**config.mk**
```make
export PLATFORM = ihp-sg13g2
export DESIGN_NAME = uart_result_tx
export DESIGN_NICKNAME = d
export VERILOG_FILES = /design/src/rtl/jsilicon_pkg.sv /design/src/rtl/uart_baud_gen.sv /design/src/rtl/uart_result_tx.sv
export SDC_FILE = /design/constraint.sdc
export NUM_CORES = 1
export LEC_CHECK = 0
export ABC_AREA = 1
export ABC_CLOCK_PERIOD_IN_PS = 1650
export BUFFER_PORTS_ARGS = -buffer_cell sg13g2_buf_2
export CORE_UTILIZATION = 45
export DETAILED_ROUTE_END_ITERATION = 8
export PLACE_DENSITY = 0.69
export SETUP_SLACK_MARGIN = 0.05
export SLEW_MARGIN = 10
export SYNTH_ARGS = -nofsm -noshare
export SYNTH_HDL_FRONTEND = slang
export SYNTH_HIERARCHICAL = 1
export SYNTH_SLANG_ARGS = --single-unit
```
**constraint.sdc**
```tcl
create_clock -name clock -period 1.65 [get_ports clock]
set_input_delay 0.165 -clock clock [delete_from_list [all_inputs] [get_ports clock]]
set_output_delay 0.165 -clock clock [all_outputs]
set_load 0.05 [all_outputs]
```
**src/rtl/jsilicon_pkg.sv**
```systemverilog
// Shared types and constants for the jsilicon UART result transmitter.
package jsilicon_pkg;

  typedef enum logic [2:0] {
    IDLE,
    START,
    DATA,
    PARITY,
    STOP
  } uart_state_t;

  localparam logic        UART_IDLE_LEVEL = 1'b1;
  localparam int unsigned UART_DATA_BITS  = 8;

endpackage

```
**src/rtl/uart_baud_gen.sv**
```systemverilog
// Baud counter: counts 0..CLKS_PER_BIT-1 and emits a one-cycle tick at the terminal count.
module uart_baud_gen #(
  parameter int unsigned CLKS_PER_BIT = 434
) (
  input  logic clock,
  input  logic reset,
  input  logic ena,
  input  logic restart,
  output logic tick
);

  localparam logic [15:0] TERM = 16'(CLKS_PER_BIT - 1);

  logic [15:0] cnt_q, cnt_d;

  always_comb begin
    tick = ena && !restart && (cnt_q == TERM);
  end

  always_comb begin
    cnt_d = cnt_q;
    if (restart)  cnt_d = '0;
    else if (tick) cnt_d = '0;
    else if (ena)  cnt_d = cnt_q + 16'd1;
  end

  always_ff @(posedge clock or posedge reset) begin
    if (reset) cnt_q <= '0;
    else       cnt_q <= cnt_d;
  end

endmodule

```
**src/rtl/uart_result_tx.sv**
```systemverilog
// Serializes a 16-bit result as one or two UART frames, low byte first.
// Optional even parity bit per frame when UART_PARITY_EN is defined.
module uart_result_tx
  import jsilicon_pkg::*;
#(
  parameter int unsigned CLKS_PER_BIT = 434,
  parameter bit          SEND_HIGH    = 1'b1
) (
  input  logic        clock,
  input  logic        reset,
  input  logic        ena,
  input  logic [15:0] data_in,
  input  logic        valid,
  output logic        ready,
  output logic        tx,
  output logic        busy
);

  uart_state_t state_q, state_d;
  logic [15:0] shift_q, shift_d;
  logic        byte_q,  byte_d;
  logic [2:0]  bit_q,   bit_d;
  logic        tx_q,    tx_d;
  logic        busy_q,  busy_d;
  logic        ready_q, ready_d;
  logic        tick;
`ifdef UART_PARITY_EN
  logic        par_q,   par_d;
`endif

  // The counter is held at zero in IDLE, so it starts fresh on acceptance;
  // later state entries coincide with its wrap.
  uart_baud_gen #(
    .CLKS_PER_BIT(CLKS_PER_BIT)
  ) u_baud (
    .clock  (clock),
    .reset  (reset),
    .ena    (ena),
    .restart(state_q == IDLE),
    .tick   (tick)
  );

  always_ff @(posedge clock or posedge reset) begin
    if (reset) begin
      state_q <= IDLE;
      shift_q <= '0;
      byte_q  <= 1'b0;
      bit_q   <= '0;
      tx_q    <= UART_IDLE_LEVEL;
      busy_q  <= 1'b0;
      ready_q <= 1'b1;
`ifdef UART_PARITY_EN
      par_q   <= 1'b0;
`endif
    end else begin
      state_q <= state_d;
      shift_q <= shift_d;
      byte_q  <= byte_d;
      bit_q   <= bit_d;
      tx_q    <= tx_d;
      busy_q  <= busy_d;
      ready_q <= ready_d;
`ifdef UART_PARITY_EN
      par_q   <= par_d;
`endif
    end
  end

  always_comb begin
    state_d = state_q;
    shift_d = shift_q;
    byte_d  = byte_q;
    bit_d   = bit_q;
`ifdef UART_PARITY_EN
    par_d   = par_q;
`endif
    unique case (state_q)
      IDLE: begin
        if (valid && ready_q && ena) begin
          shift_d = data_in;
          byte_d  = 1'b0;
          bit_d   = '0;
          state_d = START;
        end
      end
      START: begin
        if (tick) begin
          bit_d   = '0;
          state_d = DATA;
        end
      end
      // Shifting right through all 16 bits leaves the high byte in [7:0]
      // once the low byte is out, so no separate reload is needed.
      DATA: begin
        if (tick) begin
          shift_d = {1'b0, shift_q[15:1]};
          if (bit_q == 3'(UART_DATA_BITS - 1)) begin
            bit_d = '0;
`ifdef UART_PARITY_EN
            state_d = PARITY;
`else
            state_d = STOP;
`endif
          end else begin
            bit_d = bit_q + 3'd1;
          end
        end
      end
`ifdef UART_PARITY_EN
      PARITY: begin
        if (tick) state_d = STOP;
      end
`endif
      STOP: begin
        if (tick) begin
          if (!byte_q && SEND_HIGH) begin
            byte_d  = 1'b1;
            state_d = START;
          end else begin
            state_d = IDLE;
          end
        end
      end
      default: state_d = IDLE;
    endcase
`ifdef UART_PARITY_EN
    if (state_d == START && state_q != START) par_d = ^shift_d[7:0];
`endif
  end

  always_comb begin
    tx_d = UART_IDLE_LEVEL;
    unique case (state_d)
      START:   tx_d = 1'b0;
      DATA:    tx_d = shift_d[0];
`ifdef UART_PARITY_EN
      PARITY:  tx_d = par_d;
`endif
      default: tx_d = UART_IDLE_LEVEL;
    endcase
    busy_d  = (state_d != IDLE);
    ready_d = (state_d == IDLE);
  end

  assign tx    = tx_q;
  assign busy  = busy_q;
  assign ready = ready_q;

endmodule

```
### After elaboration in Yosys (flattened, before gate mapping)

Index checks and enable logic that the tools add are counted.

| operators by class | value |
|---|---|
| mux-type cells | 22 |
| equal/unequal tests | 11 |
| $mul | 0 |
| reductions and logical operators | 15 |
| $add $sub $neg | 2 |
| bitwise logic cells | 0 |
| divide/modulo/power cells | 0 |
| shift operators | 0 |
| $lt $le $gt $ge | 0 |

Operators by type and width:

| cell | count |
|---|---|
| $mux 16 | 5 |
| $pmux 16 s2 | 1 |
| $mux 3 | 9 |
| $add 16x1->16 const B | 1 |
| $eq 16x9->1 const B | 1 |
| $pmux 3 s4 | 1 |
| $pmux 3 s3 | 1 |
| $reduce_bool 3->1 | 3 |
| $ne 2x2->1 const B | 4 |
| $eq 3x1->1 const B | 2 |
| $eq 3x2->1 const B | 2 |
| $eq 3x3->1 const B | 2 |
| $logic_not 3->1 | 2 |
| $reduce_and 3->1 | 2 |
| $logic_and 1x1->1 | 4 |
| $pmux 1 s2 | 2 |
| $reduce_and 4->1 | 1 |
| $reduce_bool 2->1 | 2 |
| $add 3x1->3 const B | 1 |
| $mux 1 | 3 |
| $logic_not 1->1 | 1 |

| storage, ports and cells | value |
|---|---|
| input port bits | 20 |
| bits in latches | 0 |
| word-level logic and storage cells | 59 |
| bits in writable memories | 0 |
| memories | 0 |
| ROM bits | 0 |
| output and inout port bits | 3 |
| flip-flop bits (word level) | 42 |

### Longest topological paths before layout

Gate-level depths: netlist of run 1.

| depth | value |
|---|---|
| word-level depth | 8 |
| mapped depth | 12 |
| gate-level depth less buffers | 12 |

### Modules after synthesis

The synthesis of run 1 kept the hierarchy.

Modules (own cells, without submodules):

| module | instances | cells each | seq. area each (um^2) | area an instance (um^2) |
|---|---|---|---|---|
| uart_result_tx | 1 | 128 | 1,273.7 | 2,184.0 |
| uart_baud_gen | 1 | 102 | 783.8 | 1,498.7 |

### Least setup slack after synthesis of run 1

Ideal clock, no wire load.

| path | value |
|---|---|
| path kind | reg-to-reg |
| start point | register state_q[1] |
| end point | register busy_q (netlist: busy) |
| setup time | 0.125 ns |
| arrival | 1.319 ns |
| required time | 1.525 ns |
| setup slack | 0.206 ns |
| buffers on the path | 0 |
| cell stages (with the launch flop) | 12 |
| clock period less this slack | 1.444 ns |
| path through | dfrbpq_1 nor3_2 inv_1 nand2_1 nor4_1 nand3_1 inv_1 inv_1 o21ai_1 nand2b_1 nor3_2 nand2_1 |

| between the ends | value |
|---|---|
| longest elaborated chain between the ends | 7 |
| elaborated cells between the ends (all ways) | 14 |
| those cells by class | 3 x eq/ne; 6 x mux; 5 x reduce/logical |

RTL lines:

| item | line | RTL |
|---|---|---|
| start: declaration | uart_result_tx.sv:19 | `uart_state_t state_q, state_d;` |
| start signal: assignment | uart_result_tx.sv:56 | `state_q <= state_d;` |
| $logic_not 3->1 * | uart_result_tx.sv:39 | `.restart(state_q == IDLE),` |
| $logic_not 1->1 * | uart_baud_gen.sv:17 | `tick = ena && !restart && (cnt_q == TERM);` |
| $logic_and 1x1->1 * (2 in series) | uart_baud_gen.sv:17 |  |
| net tick | uart_result_tx.sv:26 | `logic tick;` |
| $mux 3 (on tied branches) | uart_result_tx.sv:115, uart_result_tx.sv:87, uart_result_tx.sv:95 |  |
| $pmux 3 s4 * | uart_result_tx.sv:77 | `unique case (state_q)` |
| net state_d[1] | uart_result_tx.sv:19 |  |
| $reduce_bool 3->1 * | uart_result_tx.sv:141 | `busy_d = (state_d != IDLE);` |
| net busy_d | uart_result_tx.sv:24 | `logic busy_q, busy_d;` |
| end signal: assignment | uart_result_tx.sv:61 | `busy_q <= busy_d;` |
| end: declaration | uart_result_tx.sv:24 |  |

Mark *: on every way through the listed nets, which the timed path passes. The rest lies on a longest branch.
A chain may end at the register's enable or synchronous reset.

### Worst setup path after layout of run 1

| path | value |
|---|---|
| start point | register state_q[1] |
| end point | register ready_q (netlist: ready) |

| between the ends | value |
|---|---|
| longest elaborated chain between the ends | 7 |
| elaborated cells between the ends (all ways) | 14 |
| those cells by class | 3 x eq/ne; 6 x mux; 5 x reduce/logical |

RTL lines:

| item | line | RTL |
|---|---|---|
| $logic_not 3->1 * | uart_result_tx.sv:39 |  |
| $logic_not 1->1 * | uart_baud_gen.sv:17 |  |
| $logic_and 1x1->1 * (2 in series) | uart_baud_gen.sv:17 |  |
| net tick | uart_result_tx.sv:26 |  |
| $mux 3 (on tied branches) | uart_result_tx.sv:115, uart_result_tx.sv:87, uart_result_tx.sv:95 |  |
| $pmux 3 s4 * | uart_result_tx.sv:77 |  |
| net state_d[1] | uart_result_tx.sv:19 |  |
| $logic_not 3->1 * | uart_result_tx.sv:142 | `ready_d = (state_d == IDLE);` |
| end signal: assignment | uart_result_tx.sv:62 | `ready_q <= ready_d;` |
| end: declaration | uart_result_tx.sv:25 | `logic ready_q, ready_d;` |

Marked as above.

==> results of run 1 <==
-- path summary, 6_finish.rpt --
path	end	depth (start not counted)	start	slack, ps
min reg2reg	shift_q[3]$_DFFE_PP0P_	2	shift_q[3]$_DFFE_PP0P_	300
min	shift_q[15]$_DFFE_PP0P_	3	data_in[15]	110
max in group asynchronous	shift_q[11]$_DFFE_PP0P_	3	reset	1070
min in group asynchronous	u_baud/cnt_q[6]$_DFFE_PP0P_	2	reset	250
max	ready$_DFF_PP1_	11	state_q[1]$_DFF_PP0_	210
max reg2reg	ready$_DFF_PP1_	11	state_q[1]$_DFF_PP0_	210
-- final cells by class --
class	count	area [um2]	share of cell area [%]
flip-flops and latches	42	2060	50.0
inverters	32	187	4.53
clock inverters	6	32.7	0.791
multi-input cells	153	1410	34.2
clock buffers	9	131	3.16
repair buffers	36	303	7.34
-- flip-flops by register name, summed over array words and instances (netlist names) --
signal,count
ready,1
u_baud/cnt_q,16
busy,1
shift_q,16
bit_q,3
byte_q,1
state_q,3
tx,1
-- power breakdown --
part,internal [mW],switching (mW)
logic,0.0614,0.0858
registers,1.45,0.0373
clock network,0.211,0.234
total,1.72,0.357
-- worst reg2reg max path, stage delays in order, from the launching register on --
cell	delay, ps
dfrbpq_2	210
nor3_2	70
inv_1	90
nand2_2	80
nor4_2	120
nand3_1	160
inv_2	70
inv_2	60
o21ai_1	100
nand2b_1	120
nor3_2	160
nand2_1	70
-- cells in the mapped netlist, types with 4 or more instances --
master / number
nand2b_1: 4
a21oi_1: 10
nand2_2: 8
o21ai_1: 12
nand3_1: 12
nor3_1: 5
nand2_1: 51
nor3_2: 6
inv_1: 29
dfrbpq_1: 42
a22oi_1: 15
nor2_1: 16
-- through the flow --
step	hold WS (ps)	instance area, um2	power [mW]	setup WS [ps]
after floorplan	264	3680	1.60	206
after global placement	286	3910	1.64	141
after detailed placement	287	3910	1.65	64.0
after CTS	110	4080	2.09	54.5
after global routing	105	4130	2.17	26.3
final	114	4130	2.08	212
-- repair_timing --
action | CTS | global route
resized for setup | 1 | 8
pin swaps | 1 | 2
endpoints found under the setup margin | 1 | 22
setup buffers | 0 | 2
-- metal layers --
layer / wire length, um / vias to the layer above / global-route usage [%]
Metal3: 2490 / 14 / 8.05
Metal4: 69 / 0 / 0
Metal1: - / 880 / -
Metal2: 3260 / 723 / 14.7
Metal5: 0 / - / 0
-- kinds of logic after synthesis --
kind of cell	after synthesis	share of synthesized area [%]
DFF	42	55.9
and+or+nand+nor	113	26.6
buffers and inverters	35	6.50
AOI/OAI and AO/OA	38	10.2
xor gates and xnor gates	2	0.788
==> impl_results.md, run 1 <==
- Count of cell types in the netlist: 25
- CP cell instances: nor3_2 -> inv_1 -> nand2_2 -> nor4_2 -> nand3_1 -> inv_2 -> inv_2 -> o21ai_1 -> nand2b_1 -> nor3_2 -> nand2_1
- CP Class: reg2reg
- Critical Path Fanout Max: 6
- Max clock buf depth: 2
- IO Port Bufs: 22
- Detailed Routing Iterations Pass 1: 4
- Data arrival, critical path: 1550 ps
- Final GP Congestion: 0.482
- Max Cap Viol: 0
- Number of DRC markers in iteration 0: 80
- Fin nets: ~300
- Primary FF master, synth: dfrbpq_1
- Mapped cell area: 3680 um2
- Area grow syn2layout: 12.1%
- Hold buffers post-CTS: 0
- Vias: ~1600
- Commonest non-fill, non-tap cell in the layout: nand2_1
- Die Area: 15700 um2
- WL per Instance: ~21 um
- Mapped Avg Cell Area: around 16 um2
- Die H: between 100 and 150 um
- Cells after synthesis: 230
- Remaining antenna violation count: 0
- Clock sink count: between 40 and 50
- Worst-path clk slew: 40 ps
- Ant. Diodes: 0
- Critical Path End Type: flip-flop
- Setup TNS: 0 ps
- Global route overflow: 0
- First-pass GRT wire length: ~9600 um
- Tcrit/Tclk final: 87.2%
- Buf/Inv on CP: 3
- Tap cells: 0
- CTS tree: built
- Row count: 23
- Top post-synthesis cells by area: dfrbpq_1 56%, nand2_1 10%, a22oi_1 4.4%
- Inst Count DP: 261
- Pwr per Cell Area: 504 nW/um2
- GRT Total Usage: under 10%
- Synthesized flop and latch total: 42
- Status: completed
- Final Setup Violations: 0
- Seq/Total Area, Yosys: 55.9%
- CTS root buf: buf_4
- Post-route non-filler standard cell count: about 280
- Die Span X: 125 um
- Yosys top cell area share: 55.9%
- Remaining DRCs: 0
- Max-fanout violation count: 0
- Critical Path Source Type: flip-flop
- Starting Density: 47.2%
- I/O Pins: 23
- Final wirelength: just under 6000 um
- Worst slew pin tran: 237 ps
- Max transition margin: 90.5%
- Most frequent cells in the layout: 50 x nand2_1, 39 x dfrbpq_1, 33 x inv_1, 23 x buf_2, 16 x nor2_1
- Final hold vios: 0
- Final Max Slew Viols: 0
- Core Util, Final: 52.9%
- Initial antenna violation count: 0
- Share of cells above drive strength 1: about 22%
- Detail Placement HPWL: 4350 um
- Achievable Freq: between 0.6 and 0.7 GHz
- Peak VDD IR: approximately 0.0034 V
- Delay-heaviest family, CP: simple AND/OR/NAND/NOR gates
- H-tree depth: 3
- Fillers: 450
- Largest net degree at the start of global routing: 9
- Vias in the first global route: approximately 1600
- HP Class: in2reg
- Worst-Skew Late Latency: 230 ps
- Worst EP required: about 1800 ps
- Core area: 7800 um2
- Leading area contributor after synthesis: dfrbpq_1
- Minimum clock period: 1440 ps
- Crit path max-delay cell type: dfrbpq_2
- Syn Nets: 250
- Vias per cell: 5.82
- Slowest stage delay, CP: 210 ps
- Leak Pwr: 246 nW
- Yosys warns: 4
- RSZ-0062 raised after global routing: no
- Skew final: 1.83 ps
- Inserted Clock Buffers: 9
(Power assumes the default switching activity.)
==> inputs of run 2 (changes only) <==
- CORE_MARGIN: unset -> 24
==> impl_results.md, run 2 (synthesis results as in run 1) <==
- Status: completed
- RSZ-0062 raised after global routing: no
- Inserted Clock Buffers: 9
- First-pass GRT wire length: about 9600 um
- Total power: 2.08 mW
- WL Metal4: ~90 um
- Data arrival, critical path: 1560 ps
- Final hold vios: 0
- I/O Pins: 23
- Core area: between 7000 and 8000 um2
- Detailed Routing Iterations Pass 1: 6
- WL per Instance: 21.4 um
- CTS tree: built
- Die Area: approximately 19000 um2
- Fin nets: 294
- Minimum clock period: approximately 1400 ps
- Remaining DRCs: 0
- Skew final: 5.25 ps
- Fillers: 468
- DR WL Metal3: 2280 um
- Detail Placement HPWL: 4550 um
- Final Setup Violations: 0
- Top flop regs: shift_q (16), u_baud/cnt_q (16)
- Max transition margin: 90.3%
- Area grow syn2layout: 11.3%
- Vias per cell: 5.66
- Vias: between 1500 and 2000
- Remaining antenna violation count: 0
- Ant. Diodes: 0
- Tcrit/Tclk final: 87.3%
- Worst-path clk slew: 50 ps
- Setup TNS: 0 ps
- Row count: 23
- Number of DRC markers in iteration 0: 100
- Max clock buf depth: 2
- HP Class: in2reg
- Most frequent cells in the layout: 51 x nand2_1, 40 x dfrbpq_1, 33 x inv_1, 22 x buf_2, 16 x nor2_1
- FF/Latch Area: 2060 um2
- Max-fanout violation count: 0
- CP Class: reg2reg
- Share of cells above drive strength 1: 20.1%
- Max Cap Viol: 0
- Hold buffers post-CTS: 0
- Critical Path Fanout Max: 8
- IO Port Bufs: 22
- Vias in the first global route: 1599
- Multi-input logic area: between 1000 and 1500 um2
- H-tree depth: 3
- Achievable Freq: 0.695 GHz
- CTS root buf: buf_4
- Leak Pwr: 248 nW
- GRT Total Usage: 4.53%
- Final Max Slew Viols: 0
- Worst-Skew Late Latency: 230 ps
- Worst EP required: 1770 ps
- Cells on Worst Hold Path: 3
- Die H: between 100 and 150 um
- WL Metal2: 3560 um
- Pwr per Cell Area: 507 nW/um2
- Global route overflow: 0
- Initial antenna violation count: 0
- Peak VDD IR: 0.00562 V
- Worst slew pin tran: 244 ps
- Tap cells: 0
- Commonest non-fill, non-tap cell in the layout: nand2_1
- Final GP Congestion: ~0.48
- Largest net degree at the start of global routing: 9
- Critical Path End Type: flip-flop
- Starting Density: approximately 47%
- Clock sink count: 42
- FF-to-FF path depth: 11
- Critical Path Source Type: flip-flop
- Final wirelength: 5940 um
- Die Span X: 138 um
## run 2: cell type report
cell class,count,share of cell area [%]
multi-input combinational,153,33.8
clock inverter,6,0.797
clock buffer,9,3.19
timing repair buffer,36,7.35
inverter,32,4.56
sequential,42,50.3
## run 2: worst paths after layout
| kind | from | to | slack [ps] |
|---|---|---|---|
| max in group asynchronous | reset | shift_q[9]$_DFFE_PP0P_ | 1090 |
| worst min-delay path | data_in[15] | shift_q[15]$_DFFE_PP0P_ | 110 |
| worst min register to register | u_baud/cnt_q[9]$_DFFE_PP0P_ | u_baud/cnt_q[9]$_DFFE_PP0P_ | 290 |
| worst max register to register | state_q[2]$_DFF_PP0_ | shift_q[6]$_DFFE_PP0P_ | 210 |
| worst max-delay path | state_q[2]$_DFF_PP0_ | shift_q[6]$_DFFE_PP0P_ | 210 |
| min in group asynchronous | reset | u_baud/cnt_q[8]$_DFFE_PP0P_ | 240 |
## run 2: per-stage QoR
step	util (%)	std cells	setup WS, ps	instance area, um2	hold WS, ps
global route	52.2	278	42.7	4100	98.4
floorplan	-	230	206	3680	264
global placement	49.9	261	135	3910	282
CTS	52.0	276	55.3	4080	95.4
detailed placement	49.9	261	83.0	3910	280
finish	52.2	278	210	4100	108
## run 2: critical path: stages (launching register included)
cell and delay [ps]:
dfrbpq_1 220, nor3_2 80, inv_1 80, nand2_1 70, nor4_1 140, nand3_1 160
inv_2 70, inv_2 60, nor2_2 100, buf_1 190, a22oi_1 100, nand2_1 60
## run 2: where the power goes
group,internal [mW],total [mW],switching (mW)
registers,1.45,1.49,0.0351
logic,0.0610,0.143,0.0823
clock network,0.211,0.449,0.238
## run 2: routing by layer
metal   up-vias  track usage, %  part of all wire [%]
Metal4        0               0                   1.5
Metal1      880               -                     -
Metal5        -               0                     0
Metal2      669            12.8                    60
Metal3       24            6.10                    38
## run 2: repair_timing
action / 4_1_cts / 5_1_grt
setup endpoints to repair: 0 / 21
setup buffers: 0 / 2
gates resized for setup: 0 / 4
==> inputs of run 3 (changes only) <==
- ABC_CLOCK_PERIOD_IN_PS: 1650 -> 1400
- clock period: 1.65 -> 1.4 ns (I/O delays scaled with it)
==> impl_results.md, run 3 (synthesis results as in run 1) <==
- Hold WS: 91.9 ps
- Inst Count DP: about 270
- Final Setup Violations: 0
- Area after DPL: between 3000 and 4000 um2
- Fin nets: 304
- Vias per cell: 5.61
- Vias: 1622
- Commonest non-fill, non-tap cell in the layout: nand2_1
- Share of cells above drive strength 1: between 20 and 25%
- Most frequent cells in the layout: 50 x nand2_1, 38 x dfrbpq_1, 29 x inv_1, 24 x buf_2, 20 x buf_1
- GRT Total Usage: 4.55%
- Skew final: 6.63 ps
- Top sig layer: Metal4
- Register share of total power: 71.0%
- I/O Pins: 23
- FF-to-FF Start: u_baud/cnt_q[3]$_DFFE_PP0P_
- Minimum clock period: about 1300 ps
- Clock sink count: 42
- Tcrit/Tclk final: roughly 90%
- Achievable Freq: 0.771 GHz
- Clock power share: about 22%
- Number of DRC markers in iteration 0: 93
- Global route overflow: 0
- Worst-path clk slew: 50 ps
- H-tree depth: 3
- Pwr per Cell Area: 583 nW/um2
- Vias in the first global route: 1683
- Max Cap Viol: 0
- Final wirelength: 6220 um
- Worst-Skew Late Latency: 230 ps
- Area grow syn2layout: 15.3%
- Max-fanout violation count: 0
- Design area: ~4200 um2
- Detailed Routing Iterations Pass 1: 4
- CTS tree: built
- Die H: 138 um
- CP Class: reg2reg
- Peak VDD IR: 0.00390 V
- Worst setup path start: u_baud/cnt_q[3]$_DFFE_PP0P_
- Comb pwr share: 7.1%
- Setup WS post-layout: 103 ps
- Die Area: 19200 um2
- Remaining DRCs: 0
- Core Util, Final: 54.1%
- Tap cells: 0
- DR WL Metal3: 2390 um
- Remaining antenna violation count: 0
- Final GP Congestion: 0.490
- Hold path start: data_in[15]
- Max clock buf depth: 2
- Switching Share: 17.4%
- IO Port Bufs: 22
- Internal power: slightly above 2 mW
- Post-route non-filler standard cell count: 289
- Critical Path End Type: flip-flop
- WL Metal4: 144 um
- Total power: 2.47 mW
- Starting Density: 46.9%
- CTS root buf: buf_4
- Critical Path Fanout Max: 6
- Max transition margin: 90.5%
- First-pass GRT wire length: roughly 10000 um
- Largest net degree at the start of global routing: 9
- Detail Placement HPWL: 4680 um
- Worst slack, placed: 22.7 ps
- Status: completed
- HP Class: in2reg
- Row count: 23
- R2R setup slack: 100 ps
- Worst EP required: 1510 ps
- Die Span X: 138 um
- Slowest stage delay, CP: 190 ps
- Worst slew pin tran: approximately 240 ps
- Initial antenna violation count: 0
- Worst path most repeated cell: o21ai_1
- Core area: ~7800 um2
- Leak Pwr: 239 nW
- Crit path max-delay cell type: dfrbpq_2
- CP cell instances: inv_1 -> nand4_1 -> nor4_2 -> nand3_1 -> inv_2 -> inv_4 -> nor2_2 -> o21ai_1 -> buf_1 -> nand2_1 -> o21ai_1
- Top flop regs: shift_q (16), u_baud/cnt_q (16)
- Setup TNS: 0 ps
- Ant. Diodes: 0
- Data arrival, critical path: 1410 ps
- WL per Instance: 21.5 um
- Final Max Slew Viols: 0
- Psw: ~0.43 mW
- WL Metal2: 3690 um
- Critical Path Source Type: flip-flop
- Inserted Clock Buffers: 9
- RSZ-0062 raised after global routing: yes
- Final hold vios: 0
run 3: changes by cell type in the layout (fill, tap and decap cells not counted), sizes merged:
cell	previous run	this run
buf	45	56
run 3: timing repair:
item                       in CTS  in global routing
gates resized for setup         3                 14
hold buffers                    0                  0
setup endpoints to repair      11                 23
setup buffers                   1                  6
pin swaps                       0                  7
hold endpoints to repair        0                  0
run 3: critical path, delay by kind of cell (launching register included):
family | cells | cell delay [ps]
buffers and inverters | 4 | 280
and+or+nand+nor | 5 | 530
DFF | 1 | 190
AOI/OAI and AO/OA | 2 | 180
run 3: power groups by stage:
stage | logic (mW) | clock network, mW | registers [mW]
after global placement | 0.170 | 0 | 1.77
after floorplan | 0.122 | 0 | 1.76
after global routing | 0.206 | 0.602 | 1.76
after CTS | 0.175 | 0.557 | 1.75
final | 0.176 | 0.542 | 1.76
after detailed placement | 0.174 | 0 | 1.77
run 3: path summary, 6_finish.rpt:
check	endpoint	cells past startpoint
min reg2reg	u_baud/cnt_q[9]$_DFFE_PP0P_	2
max	bit_q[0]$_DFFE_PP0P_	11
min	shift_q[15]$_DFFE_PP0P_	3
max reg2reg	bit_q[0]$_DFFE_PP0P_	11
max in group asynchronous	busy$_DFF_PP0_	3
min in group asynchronous	shift_q[1]$_DFFE_PP0P_	2
run 3: metal layers:
| metal | vias up | track usage, % |
|---|---|---|
| Metal5 | - | 0 |
| Metal4 | 0 | 0 |
| Metal3 | 27 | 6.63 |
| Metal2 | 697 | 12.3 |
| Metal1 | 898 | - |
run 3: area by class of cell:
| type | instances | area (um2) |
|---|---|---|
| Clock buffer | 10 | 138 |
| Clock inverter | 6 | 32.7 |
| Fill cell | 470 | 3600 |
| Inverter | 32 | 198 |
| Multi-Input combinational cell | 153 | 1420 |
| Sequential cell | 42 | 2060 |
| Timing Repair Buffer | 46 | 399 |
